### src/rtl/gate_table_tester_if.sv
// ---------------------------------------------------------------------------
// gate_table_tester_if
// Bundles the run-control handshake, the gate-block drive/sample lines and
// the result flags of gate_table_tester.
//   start      : run request into the tester
//   s_in[7:0]  : gate-block outputs sampled by the tester
//   e0, e1     : drive to the gate-block inputs
//   busy, done : run-in-progress level and end-of-run pulse
//   pass       : last completed run had no mismatch
//   fail_mask  : per-gate mismatch flags
//   fail_vec   : per-vector mismatch flags
// slave modport  : the tester itself.
// master modport : whatever requests runs and hosts the gate block.
// Revision: 1.0 - initial release
// ---------------------------------------------------------------------------
`default_nettype none

interface gate_table_tester_if;
  logic       start;
  logic [7:0] s_in;
  logic       e0;
  logic       e1;
  logic       busy;
  logic       done;
  logic       pass;
  logic [7:0] fail_mask;
  logic [3:0] fail_vec;

  modport slave (
    input  start, s_in,
    output e0, e1, busy, done, pass, fail_mask, fail_vec
  );

  modport master (
    output start, s_in,
    input  e0, e1, busy, done, pass, fail_mask, fail_vec
  );
endinterface

`default_nettype wire

### src/rtl/gate_table_tester.sv
// ---------------------------------------------------------------------------
// gate_table_tester
// Truth-table driver and checker for a two-input logic-gate block.
// Steps {e1,e0} through 00,01,10,11, holds each vector for SETTLE+1 cycles,
// samples the eight gate outputs in the last cycle of each vector and
// compares them against the golden AND/OR/XOR/NAND/NOR/XNOR/NOT/YES values.
// Ports:
//   clk    : system clock, rising edge
//   rst_n  : asynchronous active-low reset
//   bus    : gate_table_tester_if.slave (start, s_in, e0, e1, busy, done,
//            pass, fail_mask, fail_vec)
// Parameters:
//   SETTLE : cycles e0/e1 are held before the sample cycle (0..255)
//   CNT_W  : settle counter width, must hold SETTLE
// Revision: 1.0 - initial release
// ---------------------------------------------------------------------------
`default_nettype none

module gate_table_tester #(
  parameter int SETTLE = 2,
  parameter int CNT_W  = 8
) (
  input  wire                   clk,
  input  wire                   rst_n,
  gate_table_tester_if.slave    bus
);

  typedef enum logic [1:0] {
    ST_IDLE   = 2'd0,
    ST_WAIT   = 2'd1,
    ST_SAMPLE = 2'd2,
    ST_DONE   = 2'd3
  } state_t;

  // With SETTLE=0 there is no wait phase and every vector is a single
  // sample cycle; the reload value is then never used.
  localparam bit               c_HAS_WAIT = (SETTLE > 0);
  localparam logic [CNT_W-1:0] c_RELOAD   = (SETTLE > 0) ? CNT_W'(SETTLE - 1) : '0;
  localparam state_t           c_AFTER_SET = c_HAS_WAIT ? ST_WAIT : ST_SAMPLE;

  state_t           r_state;
  logic [1:0]       r_idx;
  logic [CNT_W-1:0] r_cnt;
  logic             r_e0;
  logic             r_e1;
  logic             r_busy;
  logic             r_done;
  logic             r_pass;
  logic [7:0]       r_fail_mask;
  logic [3:0]       r_fail_vec;

  logic [7:0]       w_expected;
  logic [7:0]       w_diff;

  // Golden outputs as s7..s0 for the vector currently driven.
  always_comb begin
    w_expected = 8'h00;
    case (r_idx)
      2'd0: w_expected = 8'h78;
      2'd1: w_expected = 8'h8E;
      2'd2: w_expected = 8'h4E;
      2'd3: w_expected = 8'hA3;
      default: w_expected = 8'h00;
    endcase
  end

  assign w_diff = bus.s_in ^ w_expected;

  always_ff @(posedge clk or negedge rst_n) begin
    if (!rst_n) begin
      r_state     <= ST_IDLE;
      r_idx       <= 2'd0;
      r_cnt       <= '0;
      r_e0        <= 1'b0;
      r_e1        <= 1'b0;
      r_busy      <= 1'b0;
      r_done      <= 1'b0;
      r_pass      <= 1'b0;
      r_fail_mask <= 8'h00;
      r_fail_vec  <= 4'h0;
    end else begin
      r_done <= 1'b0;
      case (r_state)
        ST_IDLE: begin
          if (bus.start) begin
            r_fail_mask <= 8'h00;
            r_fail_vec  <= 4'h0;
            r_pass      <= 1'b0;
            r_idx       <= 2'd0;
            r_e0        <= 1'b0;
            r_e1        <= 1'b0;
            r_busy      <= 1'b1;
            r_cnt       <= c_RELOAD;
            r_state     <= c_AFTER_SET;
          end
        end

        ST_WAIT: begin
          if (r_cnt == '0) begin
            r_state <= ST_SAMPLE;
          end else begin
            r_cnt <= r_cnt - CNT_W'(1);
          end
        end

        ST_SAMPLE: begin
          r_fail_mask <= r_fail_mask | w_diff;
          if (w_diff != 8'h00) begin
            r_fail_vec[r_idx] <= 1'b1;
          end
          if (r_idx != 2'd3) begin
            r_idx        <= r_idx + 2'd1;
            {r_e1, r_e0} <= r_idx + 2'd1;
            r_cnt        <= c_RELOAD;
            r_state      <= c_AFTER_SET;
          end else begin
            // Outputs are registered, so the DONE-cycle values are loaded
            // here; pass has to fold in the final sample directly.
            r_done  <= 1'b1;
            r_busy  <= 1'b0;
            r_pass  <= ((r_fail_mask | w_diff) == 8'h00);
            r_e0    <= 1'b0;
            r_e1    <= 1'b0;
            r_state <= ST_DONE;
          end
        end

        ST_DONE: begin
          r_state <= ST_IDLE;
        end

        default: r_state <= ST_IDLE;
      endcase
    end
  end

  assign bus.e0        = r_e0;
  assign bus.e1        = r_e1;
  assign bus.busy      = r_busy;
  assign bus.done      = r_done;
  assign bus.pass      = r_pass;
  assign bus.fail_mask = r_fail_mask;
  assign bus.fail_vec  = r_fail_vec;

endmodule

`default_nettype wire

### src/flat_wrapper.sv
// flat-port wrapper written by rule: the top's interface ports become plain ports
module gate_table_tester_flat 
#(
  parameter int SETTLE = 2,
  parameter int CNT_W  = 8
)
  (clk, rst_n, bus_start, bus_s_in, bus_e0, bus_e1, bus_busy, bus_done, bus_pass, bus_fail_mask, bus_fail_vec);
  gate_table_tester_if bus_i ();
  input  wire clk;
  input  wire rst_n;
  input wire logic [$bits(bus_i.start)-1:0] bus_start;
  input wire logic [$bits(bus_i.s_in)-1:0] bus_s_in;
  output wire logic [$bits(bus_i.e0)-1:0] bus_e0;
  output wire logic [$bits(bus_i.e1)-1:0] bus_e1;
  output wire logic [$bits(bus_i.busy)-1:0] bus_busy;
  output wire logic [$bits(bus_i.done)-1:0] bus_done;
  output wire logic [$bits(bus_i.pass)-1:0] bus_pass;
  output wire logic [$bits(bus_i.fail_mask)-1:0] bus_fail_mask;
  output wire logic [$bits(bus_i.fail_vec)-1:0] bus_fail_vec;
  assign bus_i.start = bus_start;
  assign bus_i.s_in = bus_s_in;
  assign bus_e0 = bus_i.e0;
  assign bus_e1 = bus_i.e1;
  assign bus_busy = bus_i.busy;
  assign bus_done = bus_i.done;
  assign bus_pass = bus_i.pass;
  assign bus_fail_mask = bus_i.fail_mask;
  assign bus_fail_vec = bus_i.fail_vec;
  gate_table_tester #(.SETTLE(SETTLE), .CNT_W(CNT_W)) u_core (.clk(clk), .rst_n(rst_n), .bus(bus_i));
endmodule
### config.mk
export PLATFORM = asap7
export DESIGN_NAME = gate_table_tester_flat
export DESIGN_NICKNAME = d
export VERILOG_FILES = /design/src/rtl/gate_table_tester_if.sv /design/src/rtl/gate_table_tester.sv /design/src/flat_wrapper.sv
export SDC_FILE = /design/constraint.sdc
export NUM_CORES = 1
export LEC_CHECK = 0
export ABC_CLOCK_PERIOD_IN_PS = 711
export BUFFER_PORTS_ARGS = -buffer_cell BUFx2_ASAP7_75t_R
export CELL_PAD_IN_SITES_DETAIL_PLACEMENT = 1
export CELL_PAD_IN_SITES_GLOBAL_PLACEMENT = 2
export CORE_UTILIZATION = 41
export CORNER = TC
export CTS_CLUSTER_SIZE = 10
export DETAILED_ROUTE_END_ITERATION = 6
export GPL_ROUTABILITY_DRIVEN = 0
export HOLD_SLACK_MARGIN = 10.0
export PLACE_DENSITY_LB_ADDON = 0.1
export SETUP_SLACK_MARGIN = 2.0
export SLEW_MARGIN = 5
export SYNTH_ARGS = -nofsm -noshare
export SYNTH_HDL_FRONTEND = slang
export SYNTH_SLANG_ARGS = --single-unit
### constraint.sdc
# times in ps, capacitances in fF
create_clock -name clk -period 711 [get_ports clk]
set_clock_uncertainty 15 [all_clocks]
set_input_delay 106.65 -clock clk [delete_from_list [all_inputs] [get_ports clk]]
set_output_delay 106.65 -clock clk [all_outputs]
set_load 0.5 [all_outputs]
# Word-level counts from Yosys, hierarchy flattened
# Cells that the tools add are included.
# W data, S select, Z words.
dict set report word_totals {
  input_bits 11
  regBits 29
  elab_cells 75
  out_inout_bits 17
}
dict set report classes {
  n_lt_le_gt_ge 2
  bitwise 3
  n_mux 31
  n_eq_ne 13
  n_reduce_logical 14
  add_sub_neg 2
}
# op count
set ops {}
lappend ops {{$mux W8} 4}
lappend ops {{$pmux W8 S4} 1}
lappend ops {{$pmux W8 S3} 1}
lappend ops {{$logic_not A8 Y1} 2}
lappend ops {{$pmux W8 S2} 1}
lappend ops {{$mux W2} 5}
lappend ops {{$mux W1} 9}
lappend ops {{$reduce_and A3 Y1} 3}
lappend ops {{$eq A2 B2 Y1 const B} 4}
lappend ops {{$mux W4} 2}
lappend ops {{$ne A2 B2 Y1 const B} 4}
lappend ops {{$or A8 B8 Y8} 1}
lappend ops {{$pmux W1 S2} 4}
lappend ops {{$pmux W2 S4} 1}
lappend ops {{$pmux W4 S2} 1}
lappend ops {{$reduce_bool A8 Y1} 1}
lappend ops {{$sub A8 B1 Y8 const B} 1}
lappend ops {{$xor A8 B8 Y8} 1}
lappend ops {{$ne A2 B1 Y1 const B} 3}
lappend ops {{$eq A2 B1 Y1 const B} 2}
lappend ops {{$logic_not A2 Y1} 2}
lappend ops {{$or A4 B4 Y4} 1}
lappend ops {{$pmux W2 S2} 1}
lappend ops {{$reduce_and A2 Y1} 2}
lappend ops {{8 further kinds} 8}

# Logic depth before layout (Yosys ltp)
dict set report depth {
  word_depth 7
  depth_mapped 7
  ltp_nobuf 5
}

# Worst setup path after synthesis
# OpenSTA, ideal clock, no wires.
dict set report synth_timing {
  path_kind {flip-flop to flip-flop}
  from {register u_core.r_idx[0]}
  to {register u_core.r_fail_vec[0] (netlist: u_core.bus.fail_vec[0])}
  path_slack_ps 446.8
  t_arrival_ps 240.5
  n_path_buf 1
  stages_incl_launch_ff 7
  t_required_ps 687.3
  cell_sequence {DFFASRHQNx1 > BUFx6f > XNOR2x1 > OR3x1 > AO221x1 > AO21x2 > AO32x1}
}
dict set report synth_between {
  elab_chain_cells 7
}
# element line
set synth_rtl {}
lappend synth_rtl {{from (decl)} gate_table_tester.sv:42} ;# logic [1:0] r_idx;
lappend synth_rtl {{from (signal assigned)} gate_table_tester.sv:112} ;# r_idx <= r_idx + 2'd1;
lappend synth_rtl {{$lt A2 B3 Y1 (implied by the code) / $ge A2 B1 Y1 (equally long branches)} gate_table_tester.sv:109} ;# r_fail_vec[r_idx] <= 1'b1;
lappend synth_rtl {{$logic_and A1 B1 Y1 (implied by the code)} gate_table_tester.sv:109}
lappend synth_rtl {{$mux W1 (implied by the code)} gate_table_tester.sv:109}
lappend synth_rtl {{$demux W1 S2} gate_table_tester.sv:109}
lappend synth_rtl {{$or A4 B4 Y4 (no line)} --}
lappend synth_rtl {{$mux W4} gate_table_tester.sv:108} ;# if (w_diff != 8'h00) begin
lappend synth_rtl {{$pmux W4 S2} gate_table_tester.sv:83} ;# case (r_state)
lappend synth_rtl {{to (signal assigned)} gate_table_tester.sv:80} ;# r_fail_vec <= 4'h0;
lappend synth_rtl {{to (signal assigned)} gate_table_tester.sv:87} ;# r_fail_vec <= 4'h0;
lappend synth_rtl {{to (signal, indexed assignment)} gate_table_tester.sv:109}
lappend synth_rtl {{to (decl)} gate_table_tester.sv:50} ;# logic [3:0] r_fail_vec;
# Several ways; a longest one is shown, not always the timed one. The select of a mux whose other input is x is not followed.
# A chain may end at the register's enable or synchronous reset.

# Worst setup path after layout
dict set report layout_timing {
  from {register u_core.r_state[1]}
  to {register u_core.r_fail_mask[6] (netlist: u_core.bus.fail_mask[6])}
}
dict set report layout_between {
  elab_chain_cells 3
}
# element line
set layout_rtl {}
lappend layout_rtl {{from (decl)} gate_table_tester.sv:41} ;# state_t r_state;
lappend layout_rtl {{from (signal assigned)} gate_table_tester.sv:94} ;# r_state <= c_AFTER_SET;
lappend layout_rtl {{from (signal assigned)} gate_table_tester.sv:115} ;# r_state <= c_AFTER_SET;
lappend layout_rtl {{$eq A2 B2 Y1 / $logic_not A2 Y1 (equally long branches)} gate_table_tester.sv:83}
lappend layout_rtl {{$reduce_bool A2 Y1 (no line) / $ne A2 B2 Y1 (equally long branches)} --}
lappend layout_rtl {{$reduce_and A2 Y1 (no line)} --}
lappend layout_rtl {{to (signal assigned)} gate_table_tester.sv:107} ;# r_fail_mask <= r_fail_mask | w_diff;
lappend layout_rtl {{to (decl)} gate_table_tester.sv:49} ;# logic [7:0] r_fail_mask;
# Several ways; a longest one is shown, not always the timed one.

==> run summary <==
- 48 — iteration-0 DRC count of the detailed router
- 121 uW — total internal power
- 2 — maximum count of clock buffers along a single path
- 91.9 um2 — floorplan die area
- 163 — number of instances in the synthesized netlist
- 9.59 um — Die Y
- 0 ps — final-layout setup total negative slack
- 1.20 mV — worst vdd ir
- 1 — Syn. warnings
- 7.02% — GRT Overall Usage
- 0 — post_cts resized
- simple AND/OR/NAND/NOR gates — kind of cell adding the most delay to the critical path
- 23.6 um2 — cell area after technology mapping
- 31 — number of unique standard cell types used by synthesis
- 51.6% — core utilization of the finished layout
- 47.6% — Final period util
- 9.59 um — Die X-Extent
- 27 — site row count
- 14 — maximum fanout along the worst path
- 5 — total clock buffers created by CTS
- 0 — number of setup violations in the final report
- 271 — Post-Layout Cell Count
- 0 — diodes inserted
- 19.0% — relative contribution of the clock network to total power
- 100% — async set or reset register ratio after synthesis
- register — kind of start point of the critical path
- 405 — number of filler cells placed in the layout
- 49 ps — Worst-Skew Late Latency
- 0 — post-CTS setup buffer count
- 727 ps — endpoint required time on the critical path
- 46.6% — portion of synthesized cell area occupied by the leading cell type
- DFFASRHQNx1_ASAP7_75t_R — top cell type by total area after synthesis
- 40.7 ps — worst slack on hold paths
- reg2reg — Hold Path Class
- 2 — H-tree Lvls
- 0 — quantity of hold-fixing buffers added after cts
- 127 ps — pin slew with the least headroom to its limit
- built — CTS tree
- 0 — number of max-slew violations in the final report
- 60.2% — Max-Slew Margin vs Limit
- 480 um — overall routed net length
- 1676 — routed via count
- reg2reg — Worst Setup Path Type
- NAND2x1_ASAP7_75t_R — cell mode on critical path
- register — category of the worst setup path capture point
- 4 — count of cells along the worst register-to-register path
- 27 — count of buffers inserted at the top-level ports
- 6.18 — routed vias/inst
- INVx1 > NAND2x1 > NAND2x1 > AO32x1 — cells along the critical path
- no — RSZ-0062 raised after global routing
- 28.5 um2 — Design Area, Final
- 355 ps — crit path DAT
- 1.77 um — post-detailed-route wirelength per cell
- 785 um — first-pass GRT wire length
- 2960 MHz — highest clock rate
- 55.1 um2 — placeable core region
- 40.4% — switch share
- 27.5 um2 — placement-stage cell area
- 2 — router iterations before antenna repair
- 0 — DRC violations left
- 4 — cell count along the critical path
- DFFASRHQNx1_ASAP7_75t_R, INVx1_ASAP7_75t_R, AO32x1_ASAP7_75t_R — top area cells in the synthesized netlist
- 0 — number of maximum-capacitance constraint violations
- 20.6% — Layout Area Growth over Synthesis
- 1632 — number of global-route vias before repair
- 46.1% — fraction of power consumed by combinational cells
- 366 um — half-perimeter wire length after detailed placement
- 29 ps — Clock Pin Slew Worst Setup and Hold Paths
- 0.0188 uW — leakage power figure
- 0.145 um2 — average size of a mapped cell
- 46.6% — Seq/Total Area, Yosys
- 29 — Clock Sinks
- 82.0 uW — switching pwr
- 338 ps — minimum clock period
- 34.9% — Seq pwr share
- 1 — Buf/Inv on CP
- 27.6% — fraction of final layout cells sized beyond drive strength 1
- BUFx2_ASAP7_75t_R — Root Buffer
- 0 — overflow left after global routing
- 0 — number of failing hold endpoints at the final stage
- 89 ps — Critical Path Max Stage Delay
- 28 — I/O pin count
- BUFx2_ASAP7_75t_R, INVx1_ASAP7_75t_R, DFFASRHQNx1_ASAP7_75t_R, TIEHIx1_ASAP7_75t_R, AO32x1_ASAP7_75t_R — leading cell types in the layout, fill and taps excluded
- DFFASRHQNx1_ASAP7_75t_R — Main synth FF type
- DFFASRHQNx1_ASAP7_75t_R — slowest CP cell
- 7140 nW/um2 — areal power density over the cells
- 29 — number of storage elements in the synthesis netlist
- 30 — maximum number of pins on one net before global-route repair
- BUFx2_ASAP7_75t_R — most common library cell in the layout ignoring fill and taps
- finished, final reports clean — status
- 42.8% — starting utilization of the core area
- 1 — cell count of the worst hold path
- 263 — placed insts
- 227 — net count reported at finish
- 0 — Final ANT Viol Nets
==> path summary, 6_finish.rpt <==
check | from | end | slack [ps]
min in group asynchronous | rst_n | u_core.bus.fail_mask[1] | 58
max | u_core.r_state[1] | u_core.bus.fail_mask[6] | 373
max in group asynchronous | rst_n | u_core.bus.fail_vec[3] | 592
min | u_core.bus.busy | u_core.bus.busy | 41
min reg2reg | u_core.bus.busy | u_core.bus.busy | 41
max reg2reg | u_core.r_state[1] | u_core.bus.fail_mask[6] | 373
==> area by class of cell <==
class	count	area (um2)	area share, %
inverters	31	1.36	4.76
multi-input cells	93	10.4	36.5
repair buffers	27	1.97	6.92
clock buffers	8	0.919	3.23
flip-flops and latches	29	11.0	38.6
well taps	54	1.57	5.53
tie cells	29	1.27	4.46
==> sequential cells by signal, indices dropped and copies added (netlist names) <==
name and cells:
u_core.bus.busy 1, u_core.bus.done 1, u_core.bus.e0 1, u_core.bus.e1 1, u_core.bus.fail_mask 8, u_core.bus.fail_vec 4
u_core.bus.pass 1, u_core.r_cnt 8, u_core.r_idx 2, u_core.r_state 2
==> cell usage after synthesis, drive strengths merged, types with 3 or more instances <==
cell type and number:
AOI21 6, OAI22 4, AO21 10, AND2 6, OAI21 5, OR3 4
XNOR2 7, XOR2 3, AND4 4, NOR2 3, AND3 8, BUF 9
DFFASRHQN 29, INV 31, AO32 11, OR2 3, OA21 5, NAND2 6
==> per-stage QoR <==
stage               setup WS, ps  power [uW]
floorplan                    447         151
global placement             387         164
detailed placement           378         165
CTS                          377         204
global route                 360         212
finish                       373         203
==> routing by layer <==
metal / vias to the layer above / wire length, um / GRT usage [%]
M3: 89 / 226 / 13.5
M1: 626 / - / -
M5: 0 / 23 / 3.33
M2: 938 / 195 / 15.7
M4: 23 / 34 / 2.05
M6: 0 / 0 / 0
M7: - / 0 / 0
==> power groups by stage <==
| stage | sequential [uW] | clock (uW) | combinational [uW] |
|---|---|---|---|
| global route | 72.2 | 40.6 | 98.8 |
| floorplan | 63.5 | 0 | 87.8 |
| detailed placement | 72.2 | 0 | 93.2 |
| global placement | 71.6 | 0 | 92.1 |
| finish | 71.0 | 38.6 | 93.6 |
| CTS | 70.8 | 39.6 | 93.6 |
==> cell families (layout without fill, tap and decap cells) <==
kind of cell	count (synthesis)	after routing	share of synthesized area (%)
flops	29	29	46.6
simple gates	39	39	15.6
compound gates	44	44	21.5
other cells	1	29	0.185
buf+inv	40	66	9.26
xor+xnor	10	10	6.86
(Power assumes the default switching activity.)
